[config.mk]
export PLATFORM = asap7
export DESIGN_NAME = fire_control_unit
export DESIGN_NICKNAME = d
export VERILOG_FILES = /design/src/rtl/fire_control_unit.sv
export SDC_FILE = /design/constraint.sdc
export NUM_CORES = 1
export LEC_CHECK = 0
export BUFFER_PORTS_ARGS = -buffer_cell BUFx3_ASAP7_75t_R
export CAP_MARGIN = 10
export CORE_MARGIN = 1
export CORE_UTILIZATION = 55
export CORNER = TC
export CTS_CLUSTER_SIZE = 8
export DETAILED_ROUTE_END_ITERATION = 8
export GPL_TIMING_DRIVEN = 1
export PLACE_DENSITY = 0.82
export SYNTH_ARGS = -nofsm -noshare
export SYNTH_HDL_FRONTEND = slang
export SYNTH_SLANG_ARGS = --single-unit
[constraint.sdc]
# times in ps, capacitances in fF
create_clock -name clk -period 440 [get_ports clk]
set_input_delay 44 -clock clk [delete_from_list [all_inputs] [get_ports clk]]
set_output_delay 44 -clock clk [all_outputs]
set_load 3 [all_outputs]
[src/rtl/fire_control_unit.sv]
// fire_control_unit: lock/fire/cooldown sequencer with missile inventory and range gate
module fire_control_unit #(
    parameter int INIT_MISSILES   = 4,
    parameter int MAX_RANGE       = 12000,
    parameter int COOLDOWN_CYCLES = 8
) (
    input  logic        clk,
    input  logic        rst,
    input  logic        target_locked,
    input  logic [13:0] distance_to_target,
    input  logic        fire_command,
    output logic        launch_missile,
    output logic [3:0]  remaining_missiles,
    output logic [13:0] engaged_distance,
    output logic [1:0]  FCU_state
);
    localparam logic [1:0] IDLE        = 2'b00;
    localparam logic [1:0] LOCKED      = 2'b01;
    localparam logic [1:0] FIRE        = 2'b10;
    localparam logic [1:0] OUT_OF_AMMO = 2'b11;
    localparam int CW = $clog2(COOLDOWN_CYCLES);
    localparam logic [13:0]   MAX_DIST = 14'(MAX_RANGE);
    localparam logic [CW-1:0] LAST     = CW'(COOLDOWN_CYCLES - 1);
    localparam logic [3:0]    INIT     = 4'(INIT_MISSILES);

    logic [1:0]    state;
    logic [CW-1:0] cnt;
    logic          fire_q, in_range, engageable, fire_edge;

    assign FCU_state = state;

    // Engagement gate and rising-edge detect on the operator request
    always_comb begin
        in_range   = (distance_to_target != 14'd0) && (distance_to_target <= MAX_DIST);
        engageable = target_locked && in_range;
        fire_edge  = fire_command && !fire_q;
    end

    // Engagement FSM; losing the lock in LOCKED wins over a simultaneous fire edge
    always_ff @(posedge clk or posedge rst) begin
        if (rst) begin
            state              <= IDLE;
            cnt                <= '0;
            fire_q             <= 1'b0;
            launch_missile     <= 1'b0;
            remaining_missiles <= INIT;
            engaged_distance   <= '0;
        end else begin
            fire_q         <= fire_command;
            launch_missile <= 1'b0;
            case (state)
                IDLE: if (engageable) begin
                    state            <= LOCKED;
                    engaged_distance <= distance_to_target;
                end
                LOCKED: if (!engageable) begin
                    state <= IDLE;
                end else begin
                    engaged_distance <= distance_to_target;
                    if (fire_edge && remaining_missiles != 4'd0) begin
                        state              <= FIRE;
                        launch_missile     <= 1'b1;
                        remaining_missiles <= remaining_missiles - 4'd1;
                        cnt                <= '0;
                    end
                end
                FIRE: if (cnt == LAST) begin
                    cnt   <= '0;
                    state <= remaining_missiles == 4'd0 ? OUT_OF_AMMO : engageable ? LOCKED : IDLE;
                    if (remaining_missiles != 4'd0 && engageable) engaged_distance <= distance_to_target;
                end else begin
                    cnt <= cnt + CW'(1);
                end
                default: ;
            endcase
        end
    end
endmodule

==> results of run 1 <==
## registers in the layout, summed over array words and instances, names as in the netlist
register and flops:
engaged_distance 14, remaining_missiles 4, cnt 3, FCU_state 2
fire_q 1, launch_missile 1
## metrics by stage
stage | util | hold slack, ps | cell area (um2) | setup WS, ps
floorplan | - | 33.6 | 19.2 | 149
global placement | 0.768 | 49.4 | 23.5 | 123
detailed placement | 0.768 | 49.3 | 23.5 | 119
CTS | 0.784 | 3.50 | 24.0 | 143
global route | 0.787 | 4.18 | 24.1 | 128
finish | 0.787 | 7.69 | 24.1 | 139
## report_power, final
part,switching [mW],internal (mW),leakage [nW]
clock network,0.0199,0.0166,0.512
registers,0.0251,0.107,4.64
logic,0.0728,0.0795,11.6
## metal layers
layer  vias up  track usage
M7           -            0
M6           0            0
M5           0       0.0358
M4          25       0.0294
M3          55        0.129
M2         644        0.143
M1         479            -
## final cells by class
cell class | count | area [um2]
clock buffers | 4 | 0.423
fillers | 165 | 6.53
flip-flops and latches | 25 | 9.48
well taps | 40 | 1.17
multi-input cells | 66 | 7.25
inverters | 26 | 1.21
repair buffers | 40 | 3.47
tie cells | 25 | 1.09
## logic make-up after synthesis
group / Yosys count / share of synthesized area
AND/OR/NAND/NOR: 38 / 0.217
flip-flops: 25 / 0.522
other: 1 / 0.00241
buffers and inverters: 28 / 0.0763
AO/OA/AOI/OAI: 23 / 0.137
XOR/XNOR: 5 / 0.0458
## cell usage after synthesis
master,number,share of area
AND2x4,2,0.016
AND3x1,5,0.024
AND3x2,1,0.0056
AND4x1,1,0.0056
AND5x1,1,0.0064
AO21x1,3,0.014
AO21x2,1,0.0056
AO31x2,1,0.013
AOI21x1,2,0.013
BUFx3,2,0.0096
DFFASRHQNx1,25,0.52
INVx1,25,0.060
INVx6,1,0.0064
NAND2x1,16,0.077
NAND2x2,1,0.0080
NAND3x1,1,0.0088
NAND3x2,1,0.016
NOR2x1,3,0.014
OA21x2,15,0.084
OAI21x1,1,0.0064
OR2x2,1,0.0048
OR2x4,1,0.0064
OR3x1,1,0.0048
OR4x1,1,0.0056
OR5x1,2,0.013
TIEHIx1,1,0.0024
XNOR2x1,2,0.019
XNOR2x2,3,0.027
## critical path: cells and delay by family, from the launching register on
family / cells / cell delay [ps]
simple gates: 3 / 121
compound gates: 2 / 75
flops: 1 / 82
## what timing repair did
action / 4_1_cts / 5_1_grt
hold endpoints to repair: 1 / 1
gates resized for setup: 0 / 0
hold buffers: 1 / 1
setup buffers: 0 / 0
## final timing paths
kind | end | cells after the start
worst min register to register | remaining_missiles[2]$_DFFE_PP1P_ | 1
min in group asynchronous | engaged_distance[10]$_DFFE_PP0P_ | 2
worst max-delay path | engaged_distance[1]$_DFFE_PP0P_ | 5
max in group asynchronous | remaining_missiles[2]$_DFFE_PP1P_ | 2
worst min-delay path | engaged_distance[0]$_DFFE_PP0P_ | 2
worst max register to register | engaged_distance[1]$_DFFE_PP0P_ | 5
==> results_dict.tcl, run 1 <==
set metrics [dict create \
    slowest_stage "DFFASRHQNx1" \
    start_kind "register" \
    vias_per_cell 5.32 \
    die_height_um 7.74 \
    die_width_um 7.74 \
    cp_cell_sequence "AND3x1, NAND2x1, OA21x2, NAND3x2, OA21x2" \
    most-common-layout-cells "BUFx3, DFFASRHQNx1, TIEHIx1, INVx1, NAND2x1" \
    crit_top_cell "OA21x2" \
    cp.required_ps 474 \
    initial_core_util 0.593 \
    num_vias 1203 \
    synth_cell_type_count 28 \
    period_minus_slack_ps 301 \
    cts_tree "done" \
    hold_viol_final 0 \
    cp_data_arrival_time_ps 336 \
    grt_util_all_layers 0.0681 \
    p_leak_nw 16.8 \
    clock_path_buffers 2 \
    syn2layout_area_growth_pct 32.7 \
    io_pins 39 \
    fmax_ghz 3.32 \
    setup_tns_ps 0 \
    antenna_cells 0 \
    endpoint_kind "register" \
    total_power_mw 0.321 \
    drive_gt1_frac 0.387 \
    setup_viol 0 \
    root_buffer "BUFx2" \
    r2r_start "remaining_missiles[0]$_DFFE_PP0P_" \
    grt_pass1_wl_um 523 \
    peakVddDrop_uv 8260 \
    drt-initial-drc-count 13 \
    grt_overflow 0 \
    wl_um 301 \
    final_common_cell "BUFx3" \
    firstDrtPassIters 3 \
    hpwl_um 241 \
    hold_class "in2reg" \
    place_inst 220 \
    detail-route-antenna-nets 0 \
    hp-start "distance_to_target[0]" \
    m4WireLength_um 26 \
    netlist_instances 120 \
    post-route-drc-count 0 \
    highest_layer "M5" \
    synth_seq_cells 25 \
    nNetsFinal 205 \
    slew_viol_final 0 \
    clk_latency_ps 50 \
    m2_length_um 104 \
    maxSlewHeadroom 0.335 \
    clkTransAtPathRegs_ps 42 \
    die-area_um2 60.0 \
    cap_violations 0 \
    rrSetupSlack_ps 139 \
    wl_m3_um 150 \
    crit_start "remaining_missiles[0]$_DFFE_PP0P_" \
    powerDensity_mw_per_mm2 13300 \
    cts_made_buffers 3 \
    critPathMaxStageDelay_ps 82 \
    fp-row-count 20 \
    synth_seq_area_share 0.522 \
    final_cells 226 \
    critical_path_class "reg2reg" \
    worst-path-max-fanout 28 \
    gp_congestion 0.491 \
    fin_skew_ps 4.68 \
    grt_max_degree 29 \
    coreArea_um2 30.6 \
    netlist_area_um2 18.2 \
    outcome "finished clean" \
    io_buffers 38 \
    tightestPinTransition_ps 213 \
    wire_per_inst_um 1.33 \
    grt_pass1_vias 1198 \
    syn_area_per_cell_um2 0.151 \
    cts.sinks 25 \
    cts_max_level 1 \
    rsz0062_at_grt "false" \
    fin_crit_sh 0.685 \
    yosys_warnings 1 \
]
No activity file was read; power rests on OpenSTA's default activity.
==> run 2, diff against run 1 <==
- ABC_AREA: unset -> 1
- CORE_UTILIZATION: 55 -> 49
- PLACE_DENSITY: 0.82 -> 0.75
- clock period: 440 -> 250 ps (I/O delays scaled with it)
==> results_dict.tcl, run 2 <==
set metrics [dict create \
    fmax_ghz 3.95 \
    start_kind "register" \
    peakVddDrop_uv 3910 \
    cp.required_ps 287 \
    fp-row-count 24 \
    io_buffers 38 \
    regMostFlops "engaged_distance" \
    grt_util_all_layers 0.0694 \
    outcome "finished, violations left" \
    period_minus_slack_ps 253 \
    intPower_mw 0.429 \
    dp_slack_ps -2.41 \
    num_vias 1715 \
    p_sw_mw 0.295 \
    die_width_um 8.82 \
    wl_um 429 \
    antenna_cells 0 \
    fin_skew_ps 4.81 \
    power_frac_clock 0.072 \
    die_height_um 8.82 \
    fin_ws_ps -3.36 \
    synth_seq_area_share 0.416 \
    worst-path-max-fanout 17 \
    vias_per_cell 5.55 \
    coreArea_um2 43.7 \
    critical_path_class "reg2reg" \
    cts_made_buffers 3 \
    wire_per_inst_um 1.39 \
    postLayoutCellArea_um2 31.4 \
    synthTopCellsByCount "INVx1, DFFASRHQNx1, NOR2x1" \
    synthTopCellsByArea "DFFASRHQNx1, OAI21x1, INVx1" \
    m4WireLength_um 39 \
    seqPwrFrac 0.300 \
    rsz0062_at_grt "true" \
    m2_length_um 154 \
    io_pins 39 \
    die-area_um2 77.8 \
    setup_viol 10 \
    cts.sinks 25 \
    hpwl_um 331 \
    grt_pass1_wl_um 686 \
    synthFlopType "DFFASRHQNx1" \
    firstDrtPassIters 2 \
    clkTransAtPathRegs_ps 43 \
    detail-route-antenna-nets 0 \
    netlist.area_leader.share 0.416 \
    fin_crit_sh 1.01 \
    seq_area_um2 9.48 \
    synth_async_sr_flop_share 1.00 \
    syn2layout_area_growth_pct 37.5 \
    p_leak_nw 22.8 \
    cp_data_arrival_time_ps 290 \
    initial_core_util 0.521 \
    combPwrFrac 0.628 \
    maxSlewHeadroom 0.658 \
    post-route-drc-count 0 \
    grt_pass1_vias 1637 \
    postPlaceCellArea_um2 29.8 \
    final_util 0.717 \
    synth_cell_type_count 25 \
    synth.most_common_cell "INVx1" \
    root_buffer "BUFx2" \
    nNetsFinal 280 \
    grt_max_degree 18 \
    cts_max_level 1 \
    violations "setup timing" \
    final_common_cell "BUFx3" \
    highest_layer "M5" \
    drt-initial-drc-count 18 \
    synth_seq_cells 25 \
    cts_tree "done" \
    multi_input_area_um2 11.4 \
    syn_area_per_cell_um2 0.135 \
    grt_overflow 0 \
    netlist_instances 169 \
    p_sw_frac 0.408 \
    endpoint_kind "register" \
    drive_gt1_frac 0.429 \
    r2r.worst_path.cells 7 \
    hold_class "in2reg" \
    yosysTopAreaCell "DFFASRHQNx1" \
    largest_reg_flops 14 \
    holdPathStages 4 \
    powerDensity_mw_per_mm2 23100 \
    clock_path_buffers 2 \
    clk_latency_ps 50 \
    wl_m3_um 214 \
    cap_violations 0 \
    tightestPinTransition_ps 109 \
    slew_viol_final 0 \
    most-common-layout-cells "BUFx3, INVx1, DFFASRHQNx1, TIEHIx1, NOR2x1" \
    fill_cells 249 \
    top_regs "engaged_distance: 14 flops, remaining_missiles: 4 flops, cnt: 3 flops" \
    yosys_warnings 1 \
    hold_viol_final 0 \
    gp_congestion 0.505 \
    netlist_area_um2 22.8 \
]
==> run 2: cell count changes after synthesis, moves of 6 or more <==
cell and delta:
OAI21x1 +12, INVx1 +6, NAND2x2 +6, NAND2x1 -7
AND3x1 +8, AO21x2 +9, NOR2x1 +12, OA21x2 -13
==> run 2: timing repair <==
| item | CTS | global route |
|---|---|---|
| hold endpoints to repair | 12 | 4 |
| pin swaps | 2 | 8 |
| setup buffers | 4 | 3 |
| gates resized for setup | 0 | 2 |
| endpoints found under the setup margin | 16 | 16 |
| hold buffers | 3 | 4 |
| gates cloned | 0 | 1 |
==> run 2: metrics by stage <==
step | hold WS, ps | power, mW | std cells | TNS (ps)
detailed placement | 30.7 | 0.647 | 290 | -3.15
CTS | 0.206 | 0.710 | 301 | -6.46
floorplan | 14.6 | 0.515 | 193 | -86.8
finish | 2.13 | 0.724 | 309 | -14.5
global placement | 30.8 | 0.643 | 290 | 0
global route | 0.311 | 0.753 | 309 | -135
==> run 2: power groups by stage <==
stage          registers [mW]  clock network [mW]  logic, mW
6_report                0.217              0.0522      0.454
5_1_grt                 0.221              0.0569      0.475
4_1_cts                 0.218              0.0530      0.439
3_5_place_dp            0.223                   0      0.424
3_3_place_gp            0.222                   0      0.421
2_1_floorplan           0.224                   0      0.291
==> run 2: metal layers <==
| metal | global-route usage | up-vias |
|---|---|---|
| M3 | 0.143 | 97 |
| M4 | 0.0192 | 24 |
| M6 | 0 | 0 |
| M7 | 0 | - |
| M5 | 0.0345 | 0 |
| M1 | - | 684 |
| M2 | 0.142 | 910 |
==> run 2: kinds of logic (layout without fill, tap and decap cells) <==
| logic type | Yosys count | in the layout | share of synthesized area |
|---|---|---|---|
| AOI/OAI and AO/OA | 37 | 37 | 0.171 |
| buffers and inverters | 40 | 108 | 0.0921 |
| and+or+nand+nor | 63 | 63 | 0.298 |
| DFF | 25 | 25 | 0.416 |
| xor gates and xnor gates | 3 | 3 | 0.0211 |
| other | 1 | 25 | 0.00192 |
==> run 2: path summary, 6_finish.rpt <==
path	start	endpoint	slack [ps]
setup / recovery	remaining_missiles[0]$_DFFE_PP0P_	engaged_distance[8]$_DFFE_PP0P_	-3
hold / removal	distance_to_target[12]	engaged_distance[12]$_DFFE_PP0P_	2
setup reg to reg	remaining_missiles[0]$_DFFE_PP0P_	engaged_distance[8]$_DFFE_PP0P_	-3
hold reg to reg	remaining_missiles[3]$_DFFE_PP0P_	remaining_missiles[3]$_DFFE_PP0P_	60
max in group asynchronous	rst	remaining_missiles[2]$_DFFE_PP1P_	159
min in group asynchronous	rst	engaged_distance[1]$_DFFE_PP0P_	7
==> run 2: layout make-up <==
type,count,area share
multi-input combinational,103,0.362
sequential,25,0.302
timing repair buffer,67,0.192
inverter,37,0.0549
tap,48,0.0446
tie,25,0.0349
clock buffer,4,0.00930
==> run 2: worst max-delay path, cell delays in order (launching register included) <==
cell and delay [ps]:
DFFASRHQNx1 71, NAND2x1 24, NOR2x1 20, NAND2x1 21
OA21x2 36, NAND2x2 29, NOR2x1 16, AO21x2 19
==> run 3, diff against run 2 <==
- ABC_AREA: 1 -> unset
- CORE_UTILIZATION: 49 -> 47
- PLACE_DENSITY: 0.75 -> 0.74
==> results_dict.tcl, run 3 (synthesis results as in run 1) <==
set metrics [dict create \
    setup_tns_ps 0 \
    grt_pass1_wl_um 634 \
    fin_crit_sh 0.980 \
    holdPathStages 3 \
    period_minus_slack_ps 245 \
    rrSetupSlack_ps 5 \
    post-route-drc-count 0 \
    critical_path_class "reg2reg" \
    io_buffers 38 \
    largest_reg_flops 14 \
    endpoint_kind "register" \
    wl_um 372 \
    r2r_end "remaining_missiles[2]$_DFFE_PP1P_" \
    syn2layout_area_growth_pct 51.7 \
    nNetsFinal 238 \
    drt-initial-drc-count 15 \
    whs_ps 4.00 \
    worst-path-max-fanout 4 \
    power_frac_clock 0.108 \
    place_inst 243 \
    combPwrFrac 0.519 \
    top_regs "engaged_distance: 14 flops, remaining_missiles: 4 flops, cnt: 3 flops" \
    peakVddDrop_uv 7270 \
    cp.required_ps 287 \
    rsz0062_at_grt "true" \
    fp-row-count 22 \
    root_buffer "BUFx2" \
    wire_per_inst_um 1.41 \
    antenna_cells 0 \
    seqPwrFrac 0.373 \
    p_sw_frac 0.365 \
    fill_cells 192 \
    start_kind "register" \
    hpwl_um 292 \
    clkTransAtPathRegs_ps 41 \
    grt_util_all_layers 0.0730 \
    intPower_mw 0.383 \
    cap_violations 0 \
    tightestPinTransition_ps 106 \
    cts_max_level 1 \
    outcome "finished clean" \
    grt_max_degree 15 \
    initial_core_util 0.496 \
    postLayoutCellArea_um2 27.5 \
    p_sw_mw 0.220 \
    total_power_mw 0.603 \
    final_common_cell "BUFx3" \
    r2r_start "remaining_missiles[2]$_DFFE_PP1P_" \
    cts.sinks 25 \
    detail-route-antenna-nets 0 \
    maxSlewHeadroom 0.669 \
    cts_tree "done" \
    hold_class "in2reg" \
    die_width_um 8.21 \
    setup_viol 0 \
    p_leak_nw 21.6 \
    vias_per_cell 5.41 \
    cp_data_arrival_time_ps 282 \
    die_height_um 8.21 \
    postPlaceCellArea_um2 25.8 \
    clock_path_buffers 2 \
    clk_latency_ps 49 \
    hold_viol_final 0 \
    io_pins 39 \
    gp_congestion 0.516 \
    die-area_um2 67.5 \
    fmax_ghz 4.08 \
    num_vias 1424 \
    firstDrtPassIters 2 \
    fin_skew_ps 3.16 \
    regMostFlops "engaged_distance" \
    hold_end "fire_q$_DFF_PP0_" \
    final_cells 263 \
    most-common-layout-cells "BUFx3, DFFASRHQNx1, TIEHIx1, INVx1, BUFx2" \
    grt_pass1_vias 1446 \
    cts_made_buffers 3 \
    grt_overflow 0 \
    drive_gt1_frac 0.493 \
    slew_viol_final 0 \
    r2r.worst_path.cells 7 \
    hp-start "fire_command" \
    coreArea_um2 36.6 \
    powerDensity_mw_per_mm2 21900 \
]
[run 3: changes by cell type in the layout (fill, tap and decap cells not counted), moves of 6 or more]
cell / previous run / this run
OAI21x1: 13 / 1
AO21x2: 11 / 1
NAND2x1: 9 / 15
BUFx2: 11 / 17
NOR2x1: 14 / 3
AND3x1: 13 / 4
INVx1: 31 / 25
OA21x2: 2 / 15
[run 3: layout make-up]
class	count	area (um2)	area share
sequential	25	9.48	0.344
multi-input combinational	66	7.70	0.280
timing repair buffer	73	6.36	0.231
tap	44	1.28	0.0466
inverter	26	1.21	0.0439
tie	25	1.09	0.0397
clock buffer	4	0.423	0.0154
[run 3: through the flow]
stage                     setup WS, ps  utilization
after floorplan                  -22.3            -
after global placement           -18.9        0.705
after detailed placement         -24.2        0.705
after CTS                         1.04        0.751
after global routing             -1.81        0.753
final                             4.96        0.753
[run 3: metal layers]
metal,routed length [um],global-route usage,share of wire
M2,129,0.145,0.35
M3,190,0.154,0.51
M4,30,0.0276,0.081
M5,21,0.0322,0.056
M6,0,0,0
M7,0,0,0
[run 3: worst max-delay path: stages, from the launching register on]
cell         delay (ps)
DFFASRHQNx1          72
AND3x4               37
NAND2x2              12
AND5x2               38
NAND2x2              16
INVx6                10
AND3x4               25
XNOR2x1              21
[run 3: what timing repair did]
| action | CTS | global route |
|---|---|---|
| setup buffers | 1 | 1 |
| gates resized for setup | 2 | 0 |
| endpoints found under the hold margin | 22 | 0 |
| pin swaps | 3 | 4 |
| endpoints found under the setup margin | 1 | 1 |
| hold buffers | 14 | 0 |
[run 3: power by group through the flow]
stage	logic [mW]	clock network, mW	registers [mW]
floorplan	0.194	0	0.233
global placement	0.306	0	0.227
detailed placement	0.309	0	0.228
CTS	0.314	0.0656	0.225
global route	0.327	0.0685	0.228
finish	0.313	0.0652	0.225
[run 3: worst max path at each step]
| stage | cells past startpoint | slack, ps | start | endpoint |
|---|---|---|---|---|
| 3_3_place_gp | 9 | -19 | distance_to_target[0] | remaining_missiles[2]$_DFFE_PP1P_ |
| 5_1_grt | 7 | -2 | remaining_missiles[2]$_DFFE_PP1P_ | remaining_missiles[2]$_DFFE_PP1P_ |
| 4_1_cts | 7 | 1 | remaining_missiles[1]$_DFFE_PP0P_ | remaining_missiles[2]$_DFFE_PP1P_ |
| 3_5_place_dp | 9 | -24 | distance_to_target[0] | remaining_missiles[2]$_DFFE_PP1P_ |
| 2_1_floorplan | 7 | -22 | remaining_missiles[0]$_DFFE_PP0P_ | remaining_missiles[2]$_DFFE_PP1P_ |
| 6_report | 7 | 5 | remaining_missiles[2]$_DFFE_PP1P_ | remaining_missiles[2]$_DFFE_PP1P_ |
